## src/rtl/serial_byte_tx.sv

```systemverilog
// rtl/serial_byte_tx.sv - start/data/parity/stop serial byte transmitter
//
// Serialises one parallel word per valid/ready handshake onto a line that
// idles high. A frame is one low start bit, DATA_BITS data bits LSB first,
// an optional parity bit, then STOP_BITS high stop bits. Each bit lasts
// CLKS_PER_BIT clocks.
//
// Ports:
//   clk       clock, all logic on posedge
//   reset     synchronous, active-high
//   in_valid  producer has a word on in_data
//   in_data   word to transmit, latched on acceptance
//   in_ready  a word can be accepted this cycle
//   out       registered serial line, idles high
//   busy      frame in progress
//   done      one-cycle pulse in the last cycle of a frame
module serial_byte_tx #(
  parameter int DATA_BITS    = 8,
  parameter int PARITY_EN    = 0,
  parameter int PARITY_ODD   = 1,
  parameter int STOP_BITS    = 1,
  parameter int CLKS_PER_BIT = 1
) (
  input  logic                 clk,
  input  logic                 reset,
  input  logic                 in_valid,
  input  logic [DATA_BITS-1:0] in_data,
  output logic                 in_ready,
  output logic                 out,
  output logic                 busy,
  output logic                 done
);

  localparam int CW = (CLKS_PER_BIT > 1) ? $clog2(CLKS_PER_BIT) : 1;
  localparam int BW = 5;

  typedef enum logic [2:0] {IDLE, START, DATA, PARITY, STOP} state_t;

  state_t               state_q, state_n;
  logic [CW-1:0]        baud_q, baud_n;
  logic [BW-1:0]        bit_q, bit_n;
  logic [DATA_BITS-1:0] shreg_q, shreg_n, sh_shift;
  logic                 par_q, par_n;
  logic                 out_q, out_n;

  logic baud_last;
  logic last_stop;
  logic accept;

  assign baud_last = (baud_q == CW'(CLKS_PER_BIT - 1));
  assign last_stop = (state_q == STOP) && baud_last && (bit_q == BW'(STOP_BITS - 1));

  // The last stop cycle doubles as an acceptance window so a new start
  // bit can follow the stop bit with no idle gap.
  assign in_ready = (state_q == IDLE) || last_stop;
  assign accept   = in_valid && in_ready;
  assign done     = last_stop;
  assign busy     = (state_q != IDLE);
  assign out      = out_q;

  always_ff @(posedge clk) begin
    if (reset) begin
      state_q <= IDLE;
      baud_q  <= '0;
      bit_q   <= '0;
      shreg_q <= '0;
      par_q   <= 1'b0;
      out_q   <= 1'b1;
    end else begin
      state_q <= state_n;
      baud_q  <= baud_n;
      bit_q   <= bit_n;
      shreg_q <= shreg_n;
      par_q   <= par_n;
      out_q   <= out_n;
    end
  end

  // out_n is the line value for the next cycle, so the register always
  // holds the bit belonging to the state being entered.
  always_comb begin
    state_n  = state_q;
    baud_n   = baud_q;
    bit_n    = bit_q;
    shreg_n  = shreg_q;
    par_n    = par_q;
    out_n    = out_q;
    sh_shift = shreg_q >> 1;

    if (accept) begin
      state_n = START;
      baud_n  = '0;
      bit_n   = '0;
      shreg_n = in_data;
      par_n   = (PARITY_ODD != 0) ? ~^in_data : ^in_data;
      out_n   = 1'b0;
    end else if (state_q != IDLE) begin
      if (!baud_last) begin
        baud_n = baud_q + CW'(1);
      end else begin
        baud_n = '0;
        case (state_q)
          START: begin
            state_n = DATA;
            bit_n   = '0;
            out_n   = shreg_q[0];
          end
          DATA: begin
            if (bit_q == BW'(DATA_BITS - 1)) begin
              bit_n = '0;
              if (PARITY_EN != 0) begin
                state_n = PARITY;
                out_n   = par_q;
              end else begin
                state_n = STOP;
                out_n   = 1'b1;
              end
            end else begin
              bit_n   = bit_q + BW'(1);
              shreg_n = sh_shift;
              out_n   = sh_shift[0];
            end
          end
          PARITY: begin
            state_n = STOP;
            bit_n   = '0;
            out_n   = 1'b1;
          end
          STOP: begin
            out_n = 1'b1;
            if (bit_q == BW'(STOP_BITS - 1)) begin
              state_n = IDLE;
              bit_n   = '0;
            end else begin
              bit_n = bit_q + BW'(1);
            end
          end
          default: begin
            state_n = IDLE;
            bit_n   = '0;
            out_n   = 1'b1;
          end
        endcase
      end
    end
  end

endmodule

```

## config.mk

```make
export PLATFORM = asap7
export DESIGN_NAME = serial_byte_tx
export DESIGN_NICKNAME = d
export VERILOG_FILES = /design/src/rtl/serial_byte_tx.sv
export SDC_FILE = /design/constraint.sdc
export NUM_CORES = 1
export LEC_CHECK = 0
export BUFFER_PORTS_ARGS = -buffer_cell BUFx2_ASAP7_75t_R
export CORE_MARGIN = 1
export CORE_UTILIZATION = 40
export CORNER = TC
export DETAILED_ROUTE_END_ITERATION = 8
export SKIP_LAST_GASP = 1
export SLEW_MARGIN = 20
export SYNTH_ARGS = -nofsm -noshare
export SYNTH_HDL_FRONTEND = slang
export SYNTH_SLANG_ARGS = --single-unit
```

## constraint.sdc

```tcl
# times in ps, capacitances in fF
create_clock -name clk -period 340 [get_ports clk]
set_clock_uncertainty 15 [all_clocks]
set_input_delay 34 -clock clk [delete_from_list [all_inputs] [get_ports clk]]
set_output_delay 34 -clock clk [all_outputs]
set_load 0.5 [all_outputs]
```

# ---- After elaboration in Yosys (flattened, before gate mapping)
# Index checks and enable logic that the tools add are counted.
dict set report op_classes {
  add_sub_neg 2
  eq_ne 11
  n_mux 20
  n_bitwise 1
  n_reduce_logical 15
}
# cell n
set op_table {}
lappend op_table {{two-way mux 8 bit} 5}
lappend op_table {{one-hot mux 3 bit (4 select lines)} 1}
lappend op_table {{AND reduction 4 bit} 3}
lappend op_table {{two-way mux 5 bit} 2}
lappend op_table {{one-hot mux 5 bit (2 select lines)} 1}
lappend op_table {{two-way mux 1 bit} 8}
lappend op_table {{equality test 3 x 2 -> 1 bit (second input constant)} 2}
lappend op_table {{two-way mux 3 bit} 2}
lappend op_table {{adder 5 x 1 -> 5 bit (second input constant)} 1}
lappend op_table {{equality test 5 x 3 -> 1 bit (second input constant)} 1}
lappend op_table {{logical NOT 5 bit} 1}
lappend op_table {{inequality test 2 x 1 -> 1 bit (second input constant)} 2}
lappend op_table {{inequality test 2 bit (second input constant)} 2}
lappend op_table {{AND reduction 2 bit} 2}
lappend op_table {{nonzero test 2 bit} 2}
lappend op_table {{equality test 3 x 1 -> 1 bit (second input constant)} 1}
lappend op_table {{equality test 3 bit (second input constant)} 1}
lappend op_table {{logical AND 1 bit} 3}
lappend op_table {{logical NOT 3 bit} 1}
lappend op_table {{inequality test 3 x 2 -> 1 bit (second input constant)} 1}
lappend op_table {{inequality test 3 bit (second input constant)} 1}
lappend op_table {{nonzero test 3 bit} 1}
lappend op_table {{one-hot mux 1 bit (2 select lines)} 1}
lappend op_table {{OR reduction 2 bit} 1}
lappend op_table {{3 further kinds} 3}
dict set report totals {
  reg_bits 18
  in_bits 11
}

# ---- Depth between registers and ports, before layout
# Gate-level depths: netlist of run 1.
dict set report logic_depth {
  ltp_word 7
  ltp_mapped 6
  depth_no_buf 4
}

# ---- Worst setup path after synthesis of run 1
# No wires, ideal clock.
dict set report synth_path {
  path_kind {register -> register}
  from {register bit_q[1]}
  to {register shreg_q[7]}
  setup_ps 20.5
  arrival_ps 216.2
  required_ps 304.5
  path_slack_ps 88.3
  path_stages_with_launch 7
  period_less_slack_ps 251.7
  path_cell_list {DFFHQNx1 BUFx6f OR3x2 OA211x2 BUFx6f OR3x1 AOI21x1}
}
dict set report synth_between {
  elab_chain_cells 6
  word_cells_on_any_way 11
}
# item line_no
set synth_rtl {}
lappend synth_rtl {{start, declared} 41} ;# logic [BW-1:0] bit_q, bit_n;
lappend synth_rtl {{start signal, assigned} 72} ;# bit_q <= bit_n;
lappend synth_rtl {{logical NOT 5 bit} 51} ;# assign last_stop = (state_q == STOP) && baud_last && (bit_q == BW'(STOP_BITS - 1));
lappend synth_rtl {{logical AND 1 bit} 51}
lappend synth_rtl {{logical OR 1 bit} 55} ;# assign in_ready = (state_q == IDLE) || last_stop;
lappend synth_rtl {{logical AND 1 bit} 56} ;# assign accept = in_valid && in_ready;
lappend synth_rtl {{inequality test 2 bit (no line), or another cell as far along} -}
lappend synth_rtl {{AND reduction 4 bit (no line)} -}
lappend synth_rtl {{end signal, assigned} 73} ;# shreg_q <= shreg_n;
lappend synth_rtl {{end, declared} 42} ;# logic [DATA_BITS-1:0] shreg_q, shreg_n, sh_shift;
# Parallel ways exist; a longest one is shown, timed or not.
# A chain may end at the register's enable or synchronous reset.

# ---- Worst setup path after layout of run 1
dict set report layout_path {
  from {register bit_q[0]}
  to {output in_ready}
}
dict set report layout_between {
  elab_chain_cells 3
}
# item line_no
set layout_rtl {}
lappend layout_rtl {{logical NOT 5 bit} 51}
lappend layout_rtl {{logical AND 1 bit} 51}
lappend layout_rtl {{logical OR 1 bit} 55}
lappend layout_rtl {{end, declared} 28} ;# output logic in_ready,
# No other way between the ends.

==> impl_metrics.env, run 1 <==
export IMPL_status="finished, final reports clean"
export IMPL_htreeDepth=1
export IMPL_peakVddDrop_uv=2780
export IMPL_gr_total_overflow=0
export IMPL_wl_m2_um=104
export IMPL_synthTopCellsByCount="20 x NAND2x1, 17 x DFFHQNx1, 8 x INVx1"
export IMPL_portBuffers=14
export IMPL_nNetsFinal=148
export IMPL_rows=22
export IMPL_dr_wl_m4_um=24
export IMPL_rsz0062_at_grt="no"
export IMPL_syn_area_per_cell_um2=0.131
export IMPL_yosys_area_top_type="DFFHQNx1"
export IMPL_dr_max_layer_used="M5"
export IMPL_synth_seq_cells=17
export IMPL_ys_top_cells_by_area="DFFHQNx1 33%, NAND2x1 12%, AO32x1 5.5%, OA211x2 4.7%, OA21x2 4.1%"
export IMPL_holdCritPathClass="primary input to register"
export IMPL_syn_inst=114
export IMPL_path_buf_inv=1
export IMPL_finalWorstSetupSlack_ps=25.0
export IMPL_setup_tns_ps=0
export IMPL_max_clock_path_buffers=2
export IMPL_slew_headroom=0.738
export IMPL_path_clk_slew_ps=36
export IMPL_insertion_delay_ps=47
export IMPL_utilization=0.498
export IMPL_n_antenna_cell=0
export IMPL_postCtsSetupBuffers=0
export IMPL_boundaryPins=15
export IMPL_area_growth_pct=19.9
export IMPL_seq_area_frac_synth=0.332
export IMPL_fin_cells=180
export IMPL_finalPower_mw=0.153
export IMPL_wl_m3_um=125
export IMPL_viasPerCell=6.06
export IMPL_start_util=0.416
export IMPL_routed_wl_um=263
export IMPL_numCtsBuffers=3
export IMPL_hold_ws_ps=2.60
export IMPL_synth_area_um2=14.9
export IMPL_layout_drive_gt1_share=0.419
export IMPL_critical_path_top_delay_family="simple AND/OR/NAND/NOR gates"
export IMPL_synthDominantCellAreaShare=0.332
export IMPL_switching_power_mw=0.0376
export IMPL_crit_slowest_cell="DFFHQNx1"
export IMPL_cpPeakStageDelay_ps=91
export IMPL_synth_cell_types=29
export IMPL_min_period_ps=315
export IMPL_cts_tree="built"
export IMPL_crit_fanout=9
export IMPL_p_seq_frac=0.442
export IMPL_tightest_slew_ps=83.8
export IMPL_ys_async_sr_fraction=0
export IMPL_ant_nets=0
export IMPL_grt_pass1_wl_um=442
export IMPL_path_cells="AND5x2 > AND3x1 > OR2x2 > BUFx2"
export IMPL_p_leak_nw=15.2
export IMPL_p_per_area_nw_per_um2=8520
export IMPL_crit_path_start_kind="register"
export IMPL_final_setup_viol_count=0
export IMPL_place_area_um2=16.4
export IMPL_drv_slew=0
export IMPL_drv_cap=0
export IMPL_stdcell_area_um2=17.9
export IMPL_wl_per_cell_um=1.46
export IMPL_route_detailed_drc=0
export IMPL_post_place_ws_ps=60.2
export IMPL_grt_util_all_layers=0.0521
export IMPL_critPathCaptureType="primary output"
export IMPL_die_h_um=8.11
export IMPL_max_freq_mhz=3170
export IMPL_hold_viol=0
export IMPL_grt_pass1_vias=1018
export IMPL_die_w_um=8.11
export IMPL_fin_crit_sh=0.927
export IMPL_grt_max_degree=15
export IMPL_cp_required_ps=291
export IMPL_root_buffer="BUFx2"
export IMPL_fp_coreArea_um2=35.9
export IMPL_gp_congestion=0.484
export IMPL_p_int_mw=0.115
export IMPL_syn_num_nets=125
export IMPL_first_pass_iters=2
export IMPL_synth_most_common_cell="NAND2x1"
export IMPL_dieArea_um2=65.8
export IMPL_ys_warn_count=1
export IMPL_switching_share=0.247
export IMPL_drtIter0Drc=45
export IMPL_cts_sinks=17
export IMPL_dp_hpwl_um=185
export IMPL_dominantRegCellSynth="DFFHQNx1"
export IMPL_dp_cells=164
export IMPL_p_clk_frac=0.393
export IMPL_combPwrFrac=0.165
export IMPL_num_vias=1090
export IMPL_crit_arrival_ps=266
export IMPL_crit_type="register to primary output"
[kinds of logic after synthesis]
group | count (synthesis) | share of synthesized area
simple gates | 47 | 0.308
compound gates | 31 | 0.259
buf+inv | 18 | 0.0908
flops | 17 | 0.332
xor+xnor | 1 | 0.0107
[layout make-up]
class	instances	area [um2]
fill	180	18.0
multi-input combinational	79	8.62
sequential	17	4.96
timing repair buffer	27	1.98
tap	44	1.28
clock buffer	4	0.656
inverter	9	0.408
[power by group through the flow]
stage	sequential, mW	combinational [mW]	clock (mW)
floorplan	0.0683	0.0208	0
global placement	0.0700	0.0228	0
detailed placement	0.0700	0.0229	0
CTS	0.0674	0.0249	0.0605
global route	0.0677	0.0267	0.0621
finish	0.0674	0.0252	0.0599
[path summary, 6_finish.rpt]
path	start	end	slack [ps]	depth (start not counted)
setup / recovery	bit_q[0]$_SDFFE_PP0P_	in_ready	25	4
hold / removal	in_data[6]	shreg_q[6]$_SDFFE_PP0P_	3	3
setup reg to reg	bit_q[0]$_SDFFE_PP0P_	shreg_q[7]$_SDFFE_PP0P_	44	5
hold reg to reg	out$_SDFFE_PP1P_	out$_SDFFE_PP1P_	55	2
[registers in the layout (all words and copies together) (netlist names)]
register,cells
bit_q,5
out,1
shreg_q,8
state_q,3
[per-layer routing]
layer	up-vias	track usage
M7	-	0
M6	0	0
M5	0	0.0197
M4	11	0.0243
M3	52	0.0960
M2	580	0.116
M1	447	-
[cell usage in the layout, fill, tap and decap left out, drive strengths merged, types with 2 or more instances in the layout]
master	n
AND2	6
AND3	5
AO32	7
AOI21	3
AOI22	2
BUF	31
DFFHQN	17
INV	9
NAND2	20
NOR2	4
NOR3	2
OA21	6
OA211	6
OAI21	2
OR3	4
OR4	3
[what timing repair did]
| action | 4_1_cts | 5_1_grt |
|---|---|---|
| hold buffers | 10 | 2 |
| hold endpoints to repair | 9 | 2 |
| resized for setup | 0 | 0 |
[worst reg2reg max path, stage by stage (launching register included)]
cell and delay, ps:
DFFHQNx1 88, OR3x2 58, OA211x2 56, OR3x1 39, AOI21x1 13, BUFx2 19
Power figures use the tool's default switching activity.
==> run 2, diff against run 1 <==
Settings changed: BUFFER_PORTS_ARGS -buffer_cell BUFx2_ASAP7_75t_R to -buffer_cell BUFx4_ASAP7_75t_R.
==> run 2 against run 1 <==
  * Register-to-register slack about the same
  * Via count down 2.5%
  * First-iteration DRC count down 4.4%
  * Sequential power about the same
  * Total power is 18% lower
  * Critical path depth stayed put
  * Hold slack improved by 11 ps
  * Sequential share of layout area grew 0.27 points
  * Critical path type unchanged
  * Critical endpoint unchanged
==> impl_metrics.env, run 2 (synthesis results as in run 1) <==
export IMPL_crit_path_start_kind="register"
export IMPL_grt_pass1_wl_um=442
export IMPL_num_vias=1063
export IMPL_numCtsBuffers=3
export IMPL_p_per_area_nw_per_um2=7050
export IMPL_dieArea_um2=65.8
export IMPL_r2r_end="shreg_q[7]$_SDFFE_PP0P_"
export IMPL_first_pass_iters=2
export IMPL_gp_congestion=0.490
export IMPL_worstSetupEndpoint="in_ready"
export IMPL_postCtsSetupBuffers=0
export IMPL_reg2reg_slack_ps=43
export IMPL_viasPerCell=6.01
export IMPL_crit_type="register to primary output"
export IMPL_wl_per_cell_um=1.45
export IMPL_place_area_um2=16.8
export IMPL_drtIter0Drc=43
export IMPL_rsz0062_at_grt="no"
export IMPL_slew_headroom=0.737
export IMPL_cts_sinks=17
export IMPL_status="finished, final reports clean"
export IMPL_drv_slew=0
export IMPL_root_buffer="BUFx2"
export IMPL_crit_fanout=9
export IMPL_start_util=0.416
export IMPL_crit_arrival_ps=270
export IMPL_hold_buffers=9
export IMPL_route_detailed_drc=0
export IMPL_insertion_delay_ps=44
export IMPL_p_int_mw=0.0903
export IMPL_final_setup_viol_count=0
export IMPL_p_leak_nw=15.2
export IMPL_p_clk_frac=0.246
export IMPL_grt_util_all_layers=0.0516
export IMPL_nNetsFinal=145
export IMPL_crit_start="bit_q[0]$_SDFFE_PP0P_"
export IMPL_reg_top3="shreg_q: 8 flops, bit_q: 5 flops, state_q: 3 flops"
export IMPL_max_freq_mhz=3140
export IMPL_routed_wl_um=256
export IMPL_finalPower_mw=0.125
export IMPL_stdcell_area_um2=17.7
export IMPL_peakVddDrop_uv=1810
export IMPL_rows=22
export IMPL_crit_slowest_cell="DFFHQNx1"
export IMPL_fin_cells=177
export IMPL_portBuffers=14
export IMPL_cp_required_ps=291
export IMPL_drv_cap=0
export IMPL_fp_coreArea_um2=35.9
export IMPL_layout_drive_gt1_share=0.406
export IMPL_area_growth_pct=18.7
export IMPL_layout_common_cells="20 x NAND2x1, 17 x DFFHQNx1, 14 x BUFx4, 13 x BUFx2, 8 x INVx1"
export IMPL_largest_reg_flops=8
export IMPL_path_clk_slew_ps=31
export IMPL_cts_repair_resized=0
export IMPL_gr_total_overflow=0
export IMPL_fin_crit_sh=0.938
export IMPL_ant_nets=0
export IMPL_reg2reg_depth=5
export IMPL_grt_pass1_vias=1055
export IMPL_holdCritPathClass="primary input to register"
export IMPL_dp_hpwl_um=184
export IMPL_utilization=0.494
export IMPL_die_h_um=8.11
export IMPL_p_seq_frac=0.540
export IMPL_path_cells="AND5x2 > AND3x1 > OR2x2 > BUFx4"
export IMPL_multi_input_area_um2=8.62
export IMPL_setup_tns_ps=0
export IMPL_die_w_um=8.11
export IMPL_cts_tree="built"
export IMPL_htreeDepth=1
export IMPL_n_antenna_cell=0
export IMPL_combPwrFrac=0.214
export IMPL_switching_share=0.277
export IMPL_top_register="shreg_q"
export IMPL_min_period_ps=319
export IMPL_cpPeakStageDelay_ps=90
export IMPL_seq_area_um2=4.96
export IMPL_critPathCaptureType="primary output"
export IMPL_max_clock_path_buffers=2
export IMPL_hold_viol=0
export IMPL_r2r_start="bit_q[0]$_SDFFE_PP0P_"
export IMPL_grt_max_degree=15
export IMPL_dp_cells=164
export IMPL_fillers=185
export IMPL_final_common_cell="NAND2x1"
export IMPL_boundaryPins=15
export IMPL_switching_power_mw=0.0346
export IMPL_tightest_slew_ps=84.1
-- run 2: per-layer routing --
layer	track usage	wire length [um]	vias up
M1	-	-	441
M2	0.115	108	572
M3	0.101	124	39
M4	0.0150	14	11
M5	0.0203	9	0
M6	0	0	0
M7	0	0	-
-- run 2: cell type report --
cell class	instances	area share
repair buffers	24	0.123
inverters	9	0.0230
clock buffers	4	0.0164
well taps	44	0.0724
flip-flops and latches	17	0.280
multi-input cells	79	0.486
-- run 2: how the worst min path moves through the flow --
stage	from	to	slack (ps)	cells after the start
2_1_floorplan	reset	shreg_q[7]$_SDFFE_PP0P_	14	1
3_5_place_dp	reset	shreg_q[7]$_SDFFE_PP0P_	42	2
4_1_cts	in_data[3]	shreg_q[3]$_SDFFE_PP0P_	13	3
6_report	in_data[3]	shreg_q[3]$_SDFFE_PP0P_	14	3
3_3_place_gp	reset	shreg_q[7]$_SDFFE_PP0P_	42	2
5_1_grt	in_data[0]	shreg_q[0]$_SDFFE_PP0P_	12	3
-- run 2: worst max-delay path, delay by kind of cell, from the launching register on --
family / cells / cell delay [ps]
simple gates: 3 / 112
flops: 1 / 90
buf+inv: 1 / 22
-- run 2: power groups by stage --
stage                     clock network, mW  registers, mW  logic (mW)
after floorplan                           0         0.0683      0.0208
after global placement                    0         0.0700      0.0250
after detailed placement                  0         0.0700      0.0250
after CTS                            0.0318         0.0675      0.0268
after global routing                 0.0331         0.0677      0.0282
final                                0.0308         0.0675      0.0267
-- run 2: per-stage QoR --
step / hold WS, ps / setup slack, ps
2_1_floorplan: 13.7 / 88.3
3_3_place_gp: 41.8 / 65.2
3_5_place_dp: 41.8 / 62.5
4_1_cts: 12.8 / 20.9
5_1_grt: 11.7 / 14.3
6_report: 13.9 / 21.1
==> run 3, diff against run 2 <==
Settings changed: SLEW_MARGIN 20 to 0.
Clock period 340 ps to 410 ps, I/O delays scaled along.
==> run 3 against run 2 <==
  * First-iteration DRC count fell by 30%
  * Critical path depth fell by 1
  * Largest cell class unchanged
  * Sequential cell count did not move
  * Clock power fell by 19%
  * Largest power group unchanged
==> impl_metrics.env, run 3 (synthesis results as in run 1) <==
export IMPL_status="finished, final reports clean"
export IMPL_worstHoldStart="in_data[1]"
export IMPL_crit_type="register to primary output"
export IMPL_area_growth_pct=14.3
export IMPL_reg2reg_slack_ps=132
export IMPL_stdcell_area_um2=17.1
export IMPL_route_detailed_drc=0
export IMPL_cts_tree="built"
export IMPL_max_freq_mhz=3080
export IMPL_tightest_slew_ps=101
export IMPL_dieArea_um2=65.8
export IMPL_htreeDepth=1
export IMPL_postCtsSetupBuffers=0
export IMPL_peakVddDrop_uv=1440
export IMPL_p_leak_nw=14.4
export IMPL_drtIter0Drc=30
export IMPL_dp_hpwl_um=186
export IMPL_min_period_ps=324
export IMPL_crit_arrival_ps=268
export IMPL_start_util=0.416
export IMPL_routed_wl_um=251
export IMPL_wl_m3_um=113
export IMPL_largest_reg_flops=8
export IMPL_r2r_end="shreg_q[7]$_SDFFE_PP0P_"
export IMPL_gr_total_overflow=0
export IMPL_root_buffer="BUFx2"
export IMPL_wl_per_cell_um=1.49
export IMPL_grt_pass1_wl_um=430
export IMPL_holdCritPathClass="primary input to register"
export IMPL_gp_congestion=0.488
export IMPL_switching_power_mw=0.0278
export IMPL_p_clk_frac=0.246
export IMPL_utilization=0.475
export IMPL_final_setup_viol_count=0
export IMPL_top_register="shreg_q"
export IMPL_die_w_um=8.11
export IMPL_reg_top3="shreg_q: 8 flops, bit_q: 5 flops, state_q: 3 flops"
export IMPL_seq_area_um2=4.96
export IMPL_switching_share=0.274
export IMPL_slew_headroom=0.684
export IMPL_max_clock_path_buffers=2
export IMPL_layout_drive_gt1_share=0.363
export IMPL_place_area_um2=16.7
export IMPL_die_h_um=8.11
export IMPL_cpPeakStageDelay_ps=97
export IMPL_fillers=188
export IMPL_p_per_area_nw_per_um2=5960
export IMPL_p_int_mw=0.0738
export IMPL_hold_end="shreg_q[1]$_SDFFE_PP0P_"
export IMPL_layout_common_cells="20 x NAND2x1, 17 x DFFHQNx1, 14 x BUFx4, 8 x INVx1, 7 x AO32x1"
export IMPL_first_pass_iters=2
export IMPL_n_antenna_cell=0
export IMPL_crit_slowest_cell="DFFHQNx1"
export IMPL_fp_coreArea_um2=35.9
export IMPL_multi_input_area_um2=8.62
export IMPL_num_vias=1003
export IMPL_dr_wl_m4_um=16
export IMPL_numCtsBuffers=3
export IMPL_fin_crit_sh=0.791
export IMPL_rsz0062_at_grt="no"
export IMPL_min_path_cells=2
export IMPL_drv_slew=0
export IMPL_grt_pass1_vias=1011
export IMPL_wl_m2_um=111
export IMPL_path_clk_slew_ps=30
export IMPL_nNetsFinal=136
export IMPL_viasPerCell=5.97
export IMPL_crit_path_start_kind="register"
export IMPL_r2r_start="bit_q[0]$_SDFFE_PP0P_"
export IMPL_grt_util_all_layers=0.0505
export IMPL_combPwrFrac=0.202
export IMPL_boundaryPins=15
export IMPL_drv_cap=0
export IMPL_reg2reg_depth=4
export IMPL_grt_max_degree=15
export IMPL_hold_viol=0
export IMPL_cts_sinks=17
export IMPL_portBuffers=14
export IMPL_final_common_cell="NAND2x1"
export IMPL_cp_required_ps=354
export IMPL_insertion_delay_ps=45
export IMPL_critPathCaptureType="primary output"
export IMPL_p_seq_frac=0.552
export IMPL_crit_fanout=12
export IMPL_path_cells="AND3x1 > OR2x2 > BUFx4"
export IMPL_setup_tns_ps=0
export IMPL_ant_nets=0
export IMPL_rows=22
## run 3: cell count changes in the layout (fill, tap and decap cells not counted), sizes merged
cell | before | now
BUF | 28 | 19
## run 3: layer usage
metal	vias up	part of all wire	track usage
M7	-	0	0
M6	0	0	0
M5	0	0.036	0.0236
M4	9	0.064	0.0162
M3	40	0.45	0.0903
M2	531	0.44	0.119
M1	423	-	-
## run 3: critical path, delay by kind of cell (launching register included)
family / cells / cell delay (ps)
AND/OR/NAND/NOR: 2 / 103
flip-flops: 1 / 97
buffers and inverters: 1 / 22
## run 3: per-stage QoR
stage	setup WS (ps)	total power [mW]	instances	hold slack, ps
floorplan	158	0.0740	114	20.7
global placement	135	0.0785	163	48.9
detailed placement	133	0.0787	163	49.3
CTS	83.2	0.103	168	3.75
global route	73.2	0.105	168	2.16
finish	85.7	0.102	168	4.71
## run 3: how the worst max path moves through the flow
stage / startpoint / endpoint / slack (ps) / cells past startpoint
final: state_q[2]$_SDFFE_PP0P_ / in_ready / 86 / 3
after global routing: state_q[2]$_SDFFE_PP0P_ / in_ready / 73 / 3
after CTS: state_q[2]$_SDFFE_PP0P_ / in_ready / 83 / 3
after detailed placement: bit_q[0]$_SDFFE_PP0P_ / shreg_q[7]$_SDFFE_PP0P_ / 133 / 4
after global placement: bit_q[0]$_SDFFE_PP0P_ / shreg_q[7]$_SDFFE_PP0P_ / 135 / 4
after floorplan: bit_q[1]$_SDFFE_PP0P_ / shreg_q[7]$_SDFFE_PP0P_ / 158 / 6
## run 3: final cells by class
| type | instances | share of cell area |
|---|---|---|
| Sequential cell | 17 | 0.291 |
| Inverter | 9 | 0.0239 |
| Clock buffer | 4 | 0.0171 |
| Timing Repair Buffer | 15 | 0.0880 |
| Tap cell | 44 | 0.0752 |
| Multi-Input combinational cell | 79 | 0.505 |
## run 3: timing repair
action,CTS,global route
resized for setup,0,0
hold endpoints to repair,1,0
setup endpoints to repair,0,0
hold buffers,1,0
## run 3: power groups by stage
stage,logic [mW],registers [mW],clock network (mW)
floorplan,0.0173,0.0567,0
CTS,0.0207,0.0561,0.0259
global placement,0.0203,0.0582,0
finish,0.0205,0.0561,0.0251
global route,0.0216,0.0563,0.0273
detailed placement,0.0205,0.0582,0
